### config.mk
export PLATFORM = ihp-sg13g2
export DESIGN_NAME = kd_tree_root_driver
export DESIGN_NICKNAME = d
export VERILOG_FILES = /design/src/rtl/kd_tree_root_driver.sv
export SDC_FILE = /design/constraint.sdc
export NUM_CORES = 1
export LEC_CHECK = 0
export BUFFER_PORTS_ARGS = -buffer_cell sg13g2_buf_4
export CAP_MARGIN = 20
export CORE_ASPECT_RATIO = 0.7
export CORE_MARGIN = 24
export CORE_UTILIZATION = 50
export CTS_CLUSTER_SIZE = 4
export DETAILED_ROUTE_END_ITERATION = 10
export PLACE_DENSITY = 0.76
export SLEW_MARGIN = 20
export SYNTH_ARGS = -nofsm -noshare
export SYNTH_HDL_FRONTEND = slang
export SYNTH_SLANG_ARGS = --single-unit
### constraint.sdc
create_clock -name clk -period 1.5 [get_ports clk]
set_input_delay 0.3 -clock clk [delete_from_list [all_inputs] [get_ports clk]]
set_output_delay 0.3 -clock clk [all_outputs]
set_load 0.02 [all_outputs]
### src/rtl/kd_tree_root_driver.sv
// Command initiator for the root kd-tree node: feeds N_CENTERS centers, configures depth/ttl/axis,
// starts the sort and waits for completion, with one acknowledged command per step and per-wait timeouts.
module kd_tree_root_driver #(
  parameter int DATA_W    = 32,
  parameter int CMD_W     = 3,
  parameter int N_CENTERS = 7,
  parameter int TIMEOUT   = 1023
) (
  input  logic              clk,
  input  logic              rst,
  input  logic              start,
  input  logic [7:0]        ttl_in,
  input  logic [1:0]        axis_in,
  input  logic [DATA_W-1:0] center_in,
  input  logic              center_valid,
  output logic              center_ready,
  output logic [CMD_W-1:0]  command_to_top,
  output logic [DATA_W-1:0] data_to_top,
  output logic              alert_to_top,
  input  logic [CMD_W-1:0]  command_from_top,
  output logic              busy,
  output logic              done,
  output logic              error
);

  localparam logic [CMD_W-1:0] NOP           = CMD_W'(0);
  localparam logic [CMD_W-1:0] SET_CENTER    = CMD_W'(1);
  localparam logic [CMD_W-1:0] DEPTH_TTL     = CMD_W'(2);
  localparam logic [CMD_W-1:0] START_SORT    = CMD_W'(3);
  localparam logic [CMD_W-1:0] FEED_ACK      = CMD_W'(4);
  localparam logic [CMD_W-1:0] SEND_SORT_ACK = CMD_W'(5);
  localparam logic [CMD_W-1:0] SORT_DONE     = CMD_W'(6);

  localparam int TW = $clog2(TIMEOUT + 1);
  localparam int IW = (N_CENTERS > 1) ? $clog2(N_CENTERS) : 1;
  localparam logic [TW-1:0] TMO      = TW'(TIMEOUT);
  localparam logic [IW-1:0] LAST_IDX = IW'(N_CENTERS - 1);

  typedef enum logic [3:0] {
    S_IDLE,
    S_FEED_IDLE,
    S_FEED_ISSUE,
    S_FEED_WAIT,
    S_CFG_IDLE,
    S_CFG_WAIT,
    S_SORT_IDLE,
    S_SORT_WAIT,
    S_ERR
  } state_t;

  state_t            state, state_d;
  logic [IW-1:0]     idx, idx_d;
  logic [TW-1:0]     timer, timer_d;
  logic [7:0]        ttl_q, ttl_d;
  logic [1:0]        axis_q, axis_d;
  logic [CMD_W-1:0]  cmd_d;
  logic [DATA_W-1:0] data_d;
  logic [DATA_W-1:0] cfg_word;
  logic              alert_d, ready_d, done_d, busy_d, error_d;
  logic              line_nop, count_en;

  always_ff @(posedge clk or negedge rst) begin
    if (!rst) state <= S_IDLE;
    else      state <= state_d;
  end

  always_comb begin
    state_d  = state;
    idx_d    = idx;
    ttl_d    = ttl_q;
    axis_d   = axis_q;
    cmd_d    = command_to_top;
    data_d   = data_to_top;
    alert_d  = 1'b0;
    ready_d  = 1'b0;
    done_d   = 1'b0;
    busy_d   = busy;
    error_d  = error;
    count_en = 1'b0;
    line_nop = (command_from_top == NOP);
    cfg_word = '0;
    cfg_word[9:0] = {axis_q, ttl_q};

    case (state)
      S_IDLE, S_ERR: begin
        if (start) begin
          ttl_d   = ttl_in;
          axis_d  = axis_in;
          error_d = 1'b0;
          busy_d  = 1'b1;
          idx_d   = '0;
          state_d = S_FEED_IDLE;
        end
      end
      S_FEED_IDLE: begin
        // a host stall on an idle line must never time out
        count_en = !line_nop;
        if (line_nop && center_valid) begin
          cmd_d   = SET_CENTER;
          data_d  = center_in;
          alert_d = 1'b1;
          ready_d = 1'b1;
          state_d = S_FEED_ISSUE;
        end
      end
      S_FEED_ISSUE: state_d = S_FEED_WAIT;
      S_FEED_WAIT: begin
        count_en = 1'b1;
        if (command_from_top == FEED_ACK) begin
          cmd_d  = NOP;
          data_d = '0;
          if (idx == LAST_IDX) begin
            state_d = S_CFG_IDLE;
          end else begin
            idx_d   = idx + IW'(1);
            state_d = S_FEED_IDLE;
          end
        end
      end
      S_CFG_IDLE: begin
        count_en = 1'b1;
        if (line_nop) begin
          cmd_d   = DEPTH_TTL;
          data_d  = cfg_word;
          alert_d = 1'b1;
          state_d = S_CFG_WAIT;
        end
      end
      S_CFG_WAIT: begin
        count_en = 1'b1;
        if (command_from_top == SEND_SORT_ACK) begin
          cmd_d   = NOP;
          data_d  = '0;
          state_d = S_SORT_IDLE;
        end
      end
      S_SORT_IDLE: begin
        count_en = 1'b1;
        if (line_nop) begin
          cmd_d   = START_SORT;
          data_d  = '0;
          alert_d = 1'b1;
          state_d = S_SORT_WAIT;
        end
      end
      S_SORT_WAIT: begin
        count_en = 1'b1;
        if (command_from_top == SORT_DONE) begin
          cmd_d   = NOP;
          data_d  = '0;
          done_d  = 1'b1;
          busy_d  = 1'b0;
          state_d = S_IDLE;
        end
      end
      default: state_d = S_IDLE;
    endcase

    // timeout overrides any same-cycle progress
    if (count_en && (timer == TMO)) begin
      state_d = S_ERR;
      cmd_d   = NOP;
      data_d  = '0;
      alert_d = 1'b0;
      ready_d = 1'b0;
      done_d  = 1'b0;
      busy_d  = 1'b0;
      error_d = 1'b1;
    end

    if (state_d != state) timer_d = '0;
    else if (count_en)    timer_d = timer + TW'(1);
    else                  timer_d = timer;
  end

  always_ff @(posedge clk or negedge rst) begin
    if (!rst) begin
      idx            <= '0;
      timer          <= '0;
      command_to_top <= NOP;
      data_to_top    <= '0;
      alert_to_top   <= 1'b0;
      center_ready   <= 1'b0;
      busy           <= 1'b0;
      done           <= 1'b0;
      error          <= 1'b0;
    end else begin
      idx            <= idx_d;
      timer          <= timer_d;
      command_to_top <= cmd_d;
      data_to_top    <= data_d;
      alert_to_top   <= alert_d;
      center_ready   <= ready_d;
      busy           <= busy_d;
      done           <= done_d;
      error          <= error_d;
    end
  end

  // configuration operands are plain data and need no reset
  always_ff @(posedge clk) begin
    ttl_q  <= ttl_d;
    axis_q <= axis_d;
  end

endmodule

# ---- Yosys cells after proc, flatten, opt, wreduce, memory -nomap -nowiden
# Cells that the tools add are included.
dict set report classes {
  add_sub_neg 2
  n_mul 0
  div 0
  order_cmp 0
  n_eq_ne 24
  shift 0
  muxes 49
  bitwise 0
  reduce_logical 19
}
# operator count
set op_table {}
lappend op_table {{$mux W32} 7}
lappend op_table {{$pmux W32 S6} 1}
lappend op_table {{$mux W3} 11}
lappend op_table {{$mux W4} 8}
lappend op_table {{$pmux W4 S8} 1}
lappend op_table {{$ne A3 B3 Y1 const B} 7}
lappend op_table {{$mux W10} 2}
lappend op_table {{$pmux W3 S6} 1}
lappend op_table {{$eq A4 B3 Y1 const B} 4}
lappend op_table {{$mux W1} 14}
lappend op_table {{$eq A3 B3 Y1 const B} 4}
lappend op_table {{$add A10 B1 Y10 const B} 1}
lappend op_table {{$eq A10 B10 Y1 const B} 1}
lappend op_table {{$eq A4 B2 Y1 const B} 2}
lappend op_table {{$reduce_bool A2 Y1} 4}
lappend op_table {{$reduce_and A7 Y1} 1}
lappend op_table {{$reduce_bool A7 Y1} 1}
lappend op_table {{$ne A2 B2 Y1 const B} 3}
lappend op_table {{$pmux W1 S2} 3}
lappend op_table {{$pmux W3 S2} 1}
lappend op_table {{$reduce_or A5 Y1} 1}
lappend op_table {{$eq A4 B1 Y1 const B} 1}
lappend op_table {{$eq A4 B4 Y1 const B} 1}
lappend op_table {{$logic_not A4 Y1} 1}
lappend op_table {{10 further kinds} 13}
dict set report totals {
  reg_bits 67
  latch_bits 0
  mem_bits_rw 0
  rom_bits 0
  mem_count 0
}

# ---- Depth between registers and ports, before layout
# Gate-level depths: netlist of the first run.
dict set report logic_depth {
  ltp_word 7
  mapped_depth 9
  depth_no_buf 5
}

# ---- Worst setup path after synthesis of the first run
# No wires, ideal clock.
dict set report synth_timing {
  kind {input-to-reg}
  start {input command_from_top[1]}
  end {register command_to_top[0]}
  setup_time_ns 0.122
  arrival_time_ns 1.123
  required_ns 1.378
  slack_ns 0.254
  path_stages 7
  path_buffers 2
  path_cell_list {buf_4 -> nor4_1 -> a221oi_1 -> o21ai_1 -> and2_1 -> buf_4 -> mux2_1}
}
dict set report synth_between {
  elab_chain_len 6
  elab_cells_between_ends 17
  classes_between {eq/ne: 9; mux: 2; reduce/logical: 6}
}
# element line
set synth_rtl {}
lappend synth_rtl {{start: declaration} 20} ;# input logic [CMD_W-1:0] command_from_top,
lappend synth_rtl {{$logic_not A3 Y1} 80} ;# line_nop = (command_from_top == NOP);
lappend synth_rtl {{$logic_not A1 Y1} 97} ;# count_en = !line_nop;
lappend synth_rtl {{$pmux W1 S2} 84} ;# case (state)
lappend synth_rtl {{$logic_and A1 B1 Y1} 160} ;# if (count_en && (timer == TMO)) begin
lappend synth_rtl {{$reduce_bool A7 Y1 (no source line) / $ne A3 B3 Y1 (equally long branches)} --}
lappend synth_rtl {{$reduce_and A7 Y1 (no source line)} --}
lappend synth_rtl {{end signal: assignment} 190} ;# command_to_top <= cmd_d;
lappend synth_rtl {{end: declaration} 17} ;# output logic [CMD_W-1:0] command_to_top,
# Parallel ways exist; a longest one is shown, timed or not.
# A chain may end at the register's enable or synchronous reset.

# ---- Final worst setup path of the first run
dict set report layout_timing {
  start {register timer[4]}
  end {register data_to_top[12]}
}
dict set report layout_between {
  elab_chain_len 4
  elab_cells_between_ends 11
  classes_between {eq/ne: 7; mux: 1; reduce/logical: 3}
}
# element line
set layout_rtl {}
lappend layout_rtl {{start: declaration} 53} ;# logic [TW-1:0] timer, timer_d;
lappend layout_rtl {{start signal: assignment} 189} ;# timer <= timer_d;
lappend layout_rtl {{$eq A10 B10 Y1 *} 160}
lappend layout_rtl {{$logic_and A1 B1 Y1 *} 160}
lappend layout_rtl {{$reduce_bool A7 Y1 (no source line) / $ne A3 B3 Y1 (equally long branches)} --}
lappend layout_rtl {{$reduce_and A7 Y1 (no source line)} --}
lappend layout_rtl {{end signal: assignment} 191} ;# data_to_top <= data_d;
lappend layout_rtl {{end: declaration} 18} ;# output logic [DATA_W-1:0] data_to_top,
# Mark *: on every way between the ends. The rest lies on a longest branch, timed or not.

==> impl_metrics.yaml, run 1 <==
final_layout:
  mostFrequentLayoutCell: "buf_4"
  drive_above_1_share: 0.254
  final_cell_mix: "buf_4, nand2_1, dfrbpq_1"
  fin_util: 0.702
  n_antenna_cell: 0
  syn_to_final_growth_pct: 31.7
  num-fill-cells: 513
  fin_nets: 545
die:
  die_w_um: 180
  rows: 23
  fp.coreArea_um2: 11500
  taps: 0
  boundaryPins: 89
  start_util: 0.533
  die_area_um2: 25300
  die-height_um: 141
cts:
  cts_tree: "done"
  ctsLongestPathBuffers: 2
  clk_pin_slew_ns: 0.03
  cts_buffers: 17
  htreeDepth: 4
  clock_latency_ns: 0.33
  cts_hold_buf: 0
  cts.sinks: 66
  cts-root-buf: "buf_4"
setup_path:
  critPathSlowestCell: "or4_1"
  crit_type: "reg -> reg"
  critPathTopFamily: "simple AND/OR/NAND/NOR gates"
  required_ns: 1.71
  cp_slowest_stage_delay_ns: 0.31
  path_cells: "and4_1, nand4_1, or4_1, buf_8, buf_8, nand2_1, o21ai_1"
  crit_fanout: 8
  arrival_ns: 1.61
  start_kind: "flip-flop"
  crit_top_cell: "buf_8"
  end_kind: "flip-flop"
  critPathBufInv: 2
sta:
  drv_slew: 0
  fin_worst_skew_ns: 0.00319
  clock.fmax_ghz: 0.712
  final.setup.tns_ns: 0
  relSlewSlack: 0.885
  fin_crit_ns: 1.40
  finalHoldViolCount: 0
  worst_slack_ns: 0.0953
  tightest_slew_ns: 0.289
  layout_worst_path_cycle_share: 0.936
  finalSetupViolCount: 0
  drv_fanout: 1
routing:
  viasPerCell: 5.88
  route.detailed.wl_per_inst_um: 27.3
  metal2_length_um: 6430
  wl_metal4_um: 268
  dr.pass1.iters: 4
  drtIter0Drc: 327
  drtAntennaViolNets: 0
  dr_wl_metal3_um: 7150
  drcViolationCount: 0
  drt_wl_total_um: 13800
  dr_total_vias: 2989
synth:
  ys_dominant_reg_cell: "dfrbpq_1"
  netlist_area_um2: 6120
  synth_seq_area_share: 0.529
  syn_avg_cell_area_um2: 17.2
  yosysWarnings: 1
  ys_types: 32
  synthesis.instances: 356
  synth-seq-cells: 66
global_route:
  gr-total-overflow: 0
  grt_max_degree: 17
  antenna_found_initial: 0
  grt_usage: 0.0757
  grt_pass1_vias: 3268
  grt_pass1_wl_um: 21500
power:
  power_density_nw_per_um2: 736
  ir_worst_vdd_v: 0.0120
  leakage_nw: 280
  power_mw: 5.93
job:
  cap_viol_max_count: 0
outcome:
  outcome: "finished, violations left"
  violations: "max-fanout violations"
placement:
  portBuffers: 87
  dp_slack_ns: -0.00803
  gp_congestion: 0.555
  dp_hpwl_um: 11300
hold_path:
  hold_path_class: "in -> reg"
[layer usage]
metal | track usage | part of all wire
Metal5 | 0 | 0
Metal4 | 0 | 0.019
Metal3 | 0.139 | 0.52
Metal2 | 0.166 | 0.46
[metrics by stage]
step | cell area [um^2] | instances | hold WS, ns
2_1_floorplan | 6180 | 365 | 0.289
3_3_place_gp | 7580 | 477 | 0.285
3_5_place_dp | 7580 | 477 | 0.288
4_1_cts | 8040 | 508 | 0.114
5_1_grt | 8060 | 508 | 0.0975
6_report | 8060 | 508 | 0.128
[state kept, by name, indices dropped and copies added, names as in the netlist]
register	flops
command_to_top	2
busy	1
state	4
done	1
error	1
axis_q	2
center_ready	1
idx	3
data_to_top	32
ttl_q	8
alert_to_top	1
timer	10
[worst paths after layout]
kind | from | end | slack, ns | cells past startpoint
max reg2reg | timer[4] | data_to_top[12] | 0.1 | 7
min | center_in[27] | data_to_top[27] | 0.13 | 3
max | timer[4] | data_to_top[12] | 0.1 | 7
max in group asynchronous | rst | data_to_top[26] | 0.88 | 3
min reg2reg | data_to_top[10] | data_to_top[10] | 0.29 | 2
min in group asynchronous | rst | data_to_top[1] | 0.16 | 1
[Yosys cell counts (5+ instances only)]
cell type  number  share of area
nand2_1        69          0.082
dfrbpq_1       66           0.53
o21ai_1        43          0.064
mux2_1         14          0.042
nor3_1         14          0.021
a22oi_1        13          0.023
inv_1          13          0.012
nor2_1         11          0.013
nor4_1         11          0.020
or2_1          10          0.015
buf_2           9          0.013
a21oi_1         8          0.012
and2_1          8          0.012
xnor2_1         8          0.019
buf_1           7         0.0083
buf_8           7          0.027
and4_1          5          0.012
buf_4           5          0.012
nand3_1         5         0.0074
nor2b_1         5         0.0074
[layout make-up]
class                   count  area (um^2)  share of cell area
repair buffers            140         1760               0.219
tie cells                  11         79.8             0.00991
multi-input cells         247         2440               0.303
clock inverters            14         76.2             0.00946
inverters                  13         70.8             0.00878
clock buffers              17          392              0.0486
flip-flops and latches     66         3240               0.402
[what timing repair did]
item,4_1_cts,5_1_grt
setup buffers,0,0
endpoints found under the setup margin,0,11
gates resized for setup,0,4
endpoints found under the hold margin,0,0
[power breakdown]
part / internal [mW] / switching [mW]
sequential: 3.00 / 0.185
clock: 0.831 / 0.523
combinational: 0.674 / 0.724
[logic make-up after synthesis]
kind of cell,Yosys count,synth area share
xor+xnor,11,0.0261
other cells,2,0.00237
compound gates,69,0.110
mux,14,0.0415
buf+inv,41,0.0721
flops,66,0.529
simple gates,153,0.219
[tightest hold or removal path, delay by kind of cell]
kind / cells / cell delay, ns
buffers and inverters: 1 / 0.06
AO/OA/AOI/OAI: 1 / 0.04
AND/OR/NAND/NOR: 1 / 0.03
Note: power is estimated with default switching activity, not from simulation.
==> run 2, diff against run 1 <==
--- a/config.mk
+++ b/config.mk
@@ -13,6 +13,7 @@
 export CTS_CLUSTER_SIZE = 4
 export DETAILED_ROUTE_END_ITERATION = 10
 export PLACE_DENSITY = 0.76
+export SETUP_SLACK_MARGIN = 0.15
 export SLEW_MARGIN = 20
 export SYNTH_ARGS = -nofsm -noshare
 export SYNTH_HDL_FRONTEND = slang
==> constraint.sdc (replaced) <==
create_clock -name clk -period 1.3 [get_ports clk]
set_input_delay 0.13 -clock clk [delete_from_list [all_inputs] [get_ports clk]]
set_output_delay 0.13 -clock clk [all_outputs]
set_load 0.02 [all_outputs]
==> run 2 against run 1 <==
Against the previous run: the flow finishes with violations (max-fanout violations, negative setup slack); power rose by 29%; final area rose by 19%; maximum frequency rose by 2.2%; global-route usage rose by 1.1 points; clock power rose by 19%; non-clock buffer count rose by 76; via count rose by 27%; wire length rose by 42%; largest power group unchanged; clock skew rose by 0.0012 ns; register-to-register slack got worse by 0.17 ns.
==> impl_metrics.yaml, run 2 (same netlist as run 1, synthesis figures left out) <==
outcome:
  outcome: "finished, violations left"
  violations: "max-fanout violations, negative setup slack"
global_route:
  grt_max_degree: 17
  grt_usage: 0.0871
  antenna_found_initial: 0
  grt_pass1_vias: 3536
  grt_pass1_wl_um: 25000
  gr-total-overflow: 0
routing:
  route.detailed.wl_per_inst_um: 33.6
  drtAntennaViolNets: 0
  drt_wl_total_um: 19600
  wl_metal4_um: 2160
  dr.pass1.iters: 7
  drcViolationCount: 0
  viasPerCell: 6.50
  metal2_length_um: 9230
  drtIter0Drc: 605
  dr_total_vias: 3796
  dr_wl_metal3_um: 8160
power:
  ir_worst_vdd_v: 0.00734
  leakage_nw: 231
  power_density_nw_per_um2: 801
  clockPowerShare: 0.210
  p_comb_frac: 0.308
  swShare: 0.263
  p_int_mw: 5.65
  power_mw: 7.67
  p_seq_frac: 0.482
  switchingPower_mw: 2.01
job:
  cap_viol_max_count: 0
cts:
  cts-root-buf: "buf_4"
  clock_latency_ns: 0.34
  cts_buffers: 17
  cts_tree: "done"
  htreeDepth: 4
  clk_pin_slew_ns: 0.04
  ctsLongestPathBuffers: 2
  cts.sinks: 66
sta:
  rsz0062_at_grt: "true"
  hold_ws_ns: 0.0116
  drv_fanout: 1
  tightest_slew_ns: 0.428
  fin_worst_skew_ns: 0.00437
  layout_worst_path_cycle_share: 1.06
  finalHoldViolCount: 0
  finalSetupViolCount: 15
  relSlewSlack: 0.829
  drv_slew: 0
  fin_crit_ns: 1.37
  clock.fmax_ghz: 0.728
  final.setup.tns_ns: -0.371
  worst_slack_ns: -0.0743
final_layout:
  fin_util: 0.834
  top_register: "data_to_top"
  stdcell_area_um2: 9570
  syn_to_final_growth_pct: 56.5
  top_regs: "data_to_top: 32 flops, timer: 10 flops, ttl_q: 8 flops"
  fin_nets: 621
  mostFrequentLayoutCell: "buf_4"
  final_cell_mix: "buf_4, dfrbpq_1, buf_1"
  instances_no_fill: 584
  largest_register_ffs: 32
  n_antenna_cell: 0
  drive_above_1_share: 0.348
die:
  start_util: 0.533
  rows: 23
  fp.coreArea_um2: 11500
  boundaryPins: 89
  die_w_um: 180
  die-height_um: 141
  die_area_um2: 25300
  taps: 0
setup_path:
  critPathSlowestCell: "dfrbpq_2"
  crit_fanout: 7
  path_cells: "a21o_1, a22oi_1, buf_1, buf_8, nor3_2, xnor2_1, nor4_2"
  crit_type: "reg -> reg"
  cp_slowest_stage_delay_ns: 0.22
  required_ns: 1.48
  end_kind: "flip-flop"
  start_kind: "flip-flop"
  arrival_ns: 1.56
placement:
  dp.cells: 488
  dp_slack_ns: -0.0772
  dp_hpwl_um: 11300
  gp_congestion: 0.543
  dpl_cell_area_um2: 7690
  portBuffers: 87
hold_path:
  hold_path_class: "in -> reg"
==> run 2: changes by cell type in the layout (fill, tap and decap cells not counted), sizes merged <==
cell | before | now
buf | 157 | 200
dlygate4sd3 | 0 | 33
==> run 2: worst max-delay path: cells and delay by family, from the launching register on <==
| kind | cells | cell delay, ns |
|---|---|---|
| AOI/OAI and AO/OA | 2 | 0.31 |
| xor gates and xnor gates | 1 | 0.17 |
| buffers and inverters | 2 | 0.22 |
| DFF | 1 | 0.22 |
| and+or+nand+nor | 2 | 0.31 |
==> run 2: what timing repair did <==
item	CTS	global route
gates resized for setup	59	41
pin swaps	42	37
hold endpoints to repair	34	0
setup endpoints to repair	61	64
hold buffers	33	0
setup buffers	18	14
==> run 2: path summary, 6_finish.rpt <==
check                           startpoint               to  slack, ns  depth (start not counted)
hold reg to reg            data_to_top[28]  data_to_top[28]       0.30                          2
setup / recovery                  state[1]         timer[7]      -0.07                          7
setup reg to reg                  state[1]         timer[7]      -0.07                          7
min in group asynchronous              rst         timer[8]       0.36                          2
max in group asynchronous              rst  data_to_top[21]       0.45                          4
hold / removal                       start         state[3]       0.01                          3
==> run 2: area by class of cell <==
type	count	area [um^2]
sequential	66	3250
timing repair buffer	216	3020
clock buffer	17	392
tie	11	79.8
multi-input combinational	247	2690
clock inverter	14	76.2
fill	352	1900
inverter	13	70.8
==> run 2: routing by layer <==
layer	GRT usage	share of wire
Metal3	0.136	0.42
Metal4	0.00427	0.11
Metal2	0.219	0.47
Metal5	0	0.0042
==> run 2: power groups by stage <==
stage / combinational, mW / clock [mW] / sequential [mW]
final: 2.36 / 1.61 / 3.70
after global routing: 2.48 / 1.73 / 3.73
after CTS: 2.05 / 1.59 / 3.67
after detailed placement: 1.74 / 0 / 3.68
after global placement: 1.70 / 0 / 3.66
after floorplan: 0.872 / 0 / 3.77
==> run 3, diff against run 2 <==
--- a/config.mk
+++ b/config.mk
@@ -5,6 +5,7 @@
 export SDC_FILE = /design/constraint.sdc
 export NUM_CORES = 1
 export LEC_CHECK = 0
+export ABC_AREA = 1
 export BUFFER_PORTS_ARGS = -buffer_cell sg13g2_buf_4
 export CAP_MARGIN = 20
 export CORE_ASPECT_RATIO = 0.7
@@ -12,7 +13,7 @@
 export CORE_UTILIZATION = 50
 export CTS_CLUSTER_SIZE = 4
 export DETAILED_ROUTE_END_ITERATION = 10
-export PLACE_DENSITY = 0.76
+export PLACE_DENSITY = 0.77
 export SETUP_SLACK_MARGIN = 0.15
 export SLEW_MARGIN = 20
 export SYNTH_ARGS = -nofsm -noshare
==> run 3 against run 2 <==
Against the previous run: the flow still finishes with violations (max-fanout violations, negative setup slack); synthesized area fell by 5.5%; clock skew about the same; sequential power rose by 5%; sequential cell count stayed put; register-to-register slack got worse by 0.02 ns; combinational power up 50%; power up 18%; sequential share of layout area grew 1.1 points; via count shrank 13%.
==> impl_metrics.yaml, run 3 <==
die:
  boundaryPins: 89
  rows: 23
  die_w_um: 177
  die-height_um: 138
  start_util: 0.519
  die_area_um2: 24400
  fp.coreArea_um2: 11100
  taps: 0
synth:
  synth.most_common_cell: "dfrbpq_1"
  synthTopCellsByArea: "dfrbpq_1, nand2_2, nand2_1"
  synth.top_cell.area_share: 0.559
  ys_types: 32
  netlist_area_um2: 5780
  synthesis.instances: 330
  synth_seq_area_share: 0.559
  syn_avg_cell_area_um2: 17.5
  ys_dominant_reg_cell: "dfrbpq_1"
  synth-seq-cells: 66
  yosys.area.top_type: "dfrbpq_1"
  yosysWarnings: 1
  ys_top_cells_by_count: "dfrbpq_1, nand2_1, nand2_2"
cts:
  ctsLongestPathBuffers: 2
  clk_pin_slew_ns: 0.03
  cts_buffers: 17
  clock_latency_ns: 0.34
  htreeDepth: 4
  cts-root-buf: "buf_4"
  cts.sinks: 66
  cts_tree: "done"
placement:
  dp_hpwl_um: 10300
  portBuffers: 87
  dp_slack_ns: -0.0302
  gp_congestion: 0.512
  dp.cells: 471
setup_path:
  r2r_start: "state[3]"
  end_kind: "flip-flop"
  crit_top_cell: "nor2_2"
  critPathBufInv: 6
  start_kind: "flip-flop"
  arrival_ns: 1.61
  required_ns: 1.52
  critPathSlowestCell: "dfrbpq_2"
  crit_fanout: 8
  crit_type: "reg -> reg"
  r2r_slack_ns: -0.09
  path_cells: "nor2_2, buf_2, inv_4, nor2_2, nand2_1, nand3_1, inv_1, nand2_2, buf_2, buf_8, buf_8, a22oi_1, nor2_2"
  r2r_cells: 13
  r2r-end: "data_to_top[20]"
  critPathTopFamily: "buffers and inverters"
  cp_slowest_stage_delay_ns: 0.21
global_route:
  antenna_found_initial: 0
  grt_pass1_wl_um: 23400
  gr-total-overflow: 0
  grt_max_degree: 17
  grt_usage: 0.0866
  grt_pass1_vias: 3282
routing:
  dr_total_vias: 3291
  route.detailed.wl_per_inst_um: 29.7
  drt_wl_total_um: 17000
  drtAntennaViolNets: 0
  dr.pass1.iters: 4
  drcViolationCount: 0
  drtIter0Drc: 289
  viasPerCell: 5.76
final_layout:
  fin_nets: 608
  syn_to_final_growth_pct: 60.0
  instances_no_fill: 571
  num-fill-cells: 337
  drive_above_1_share: 0.440
  top_regs: "data_to_top: 32 flops, timer: 10 flops, ttl_q: 8 flops"
  seqCellArea_um2: 3240
  largest_register_ffs: 32
  final_cell_mix: "buf_4, dfrbpq_1, nand2_2"
  mostFrequentLayoutCell: "buf_4"
  multi_input_area_um2: 2430
  top_register: "data_to_top"
  n_antenna_cell: 0
outcome:
  outcome: "finished, violations left"
  violations: "max-fanout violations, negative setup slack"
sta:
  tightest_slew_ns: 0.231
  fin_crit_ns: 1.39
  finalSetupViolCount: 43
  finalHoldViolCount: 0
  drv_fanout: 1
  clock.fmax_ghz: 0.718
  drv_slew: 0
  rsz0062_at_grt: "true"
  worst_slack_ns: -0.0928
  fin_worst_skew_ns: 0.00466
  hold_ws_ns: 0.0421
  layout_worst_path_cycle_share: 1.07
  relSlewSlack: 0.908
hold_path:
  hold_depth: 4
  hp-start: "start"
  hold_end: "state[3]"
  hold_path_class: "in -> reg"
power:
  power_density_nw_per_um2: 976
  leakage_nw: 230
  ir_worst_vdd_v: 0.0187
job:
  cap_viol_max_count: 0
==> run 3: per-stage QoR <==
| stage | setup TNS (ns) | util | instance area (um^2) | total power, mW |
|---|---|---|---|---|
| 2_1_floorplan | -1.29 | - | 5860 | 5.44 |
| 3_3_place_gp | 0 | 0.671 | 7480 | 6.41 |
| 4_1_cts | 0 | 0.803 | 8940 | 8.60 |
| 6_report | -2.24 | 0.830 | 9250 | 9.03 |
| 5_1_grt | -6.53 | 0.830 | 9250 | 9.42 |
| 3_5_place_dp | -0.0603 | 0.672 | 7490 | 6.48 |
==> run 3: final cells by class <==
| type | count | area share |
|---|---|---|
| inverter | 23 | 0.0167 |
| tie | 11 | 0.00863 |
| timing repair buffer | 211 | 0.311 |
| multi-input combinational | 229 | 0.263 |
| clock inverter | 14 | 0.00824 |
| sequential | 66 | 0.350 |
| clock buffer | 17 | 0.0424 |
==> run 3: how the worst max path moves through the flow <==
stage	from	endpoint	slack [ns]	depth (start not counted)
2_1_floorplan	state[0]	data_to_top[7]	-0.06	13
3_3_place_gp	command_from_top[0]	data_to_top[20]	0.009	12
3_5_place_dp	command_from_top[0]	data_to_top[31]	-0.03	11
4_1_cts	state[0]	data_to_top[18]	0.03	14
5_1_grt	state[0]	timer[5]	-0.17	13
6_report	state[3]	data_to_top[20]	-0.09	13
==> run 3: worst reg2reg max path: cells and delay by family (launching register included) <==
family,cells,stage delay (ns)
flops,1,0.21
simple gates,6,0.45
compound gates,1,0.11
buf+inv,6,0.50
==> run 3: cells by family after synthesis <==
kind of cell / share of synthesized area
AND/OR/NAND/NOR: 0.279
flip-flops: 0.559
buffers and inverters: 0.0515
AO/OA/AOI/OAI: 0.0564
multiplexers: 0.0314
XOR/XNOR: 0.0201
other: 0.00251
==> run 3: power breakdown <==
part | internal, mW | switching [mW] | total [mW]
sequential | 3.59 | 0.312 | 3.90
combinational | 1.88 | 1.66 | 3.54
clock | 0.960 | 0.633 | 1.59
==> run 3: per-layer routing <==
metal   up-vias  wire length, um  global-route usage
Metal5        -                0                   0
Metal4        0             1650             0.00512
Metal3      179             6900               0.129
Metal2     1528             8420               0.223
Metal1     1584                -                   -
==> run 3: what timing repair did <==
item	4_1_cts	5_1_grt
hold buffers	32	0
setup buffers	28	9
pin swaps	13	19
endpoints found under the setup margin	60	58
gates cloned	0	0
resized for setup	43	48
endpoints found under the hold margin	34	0
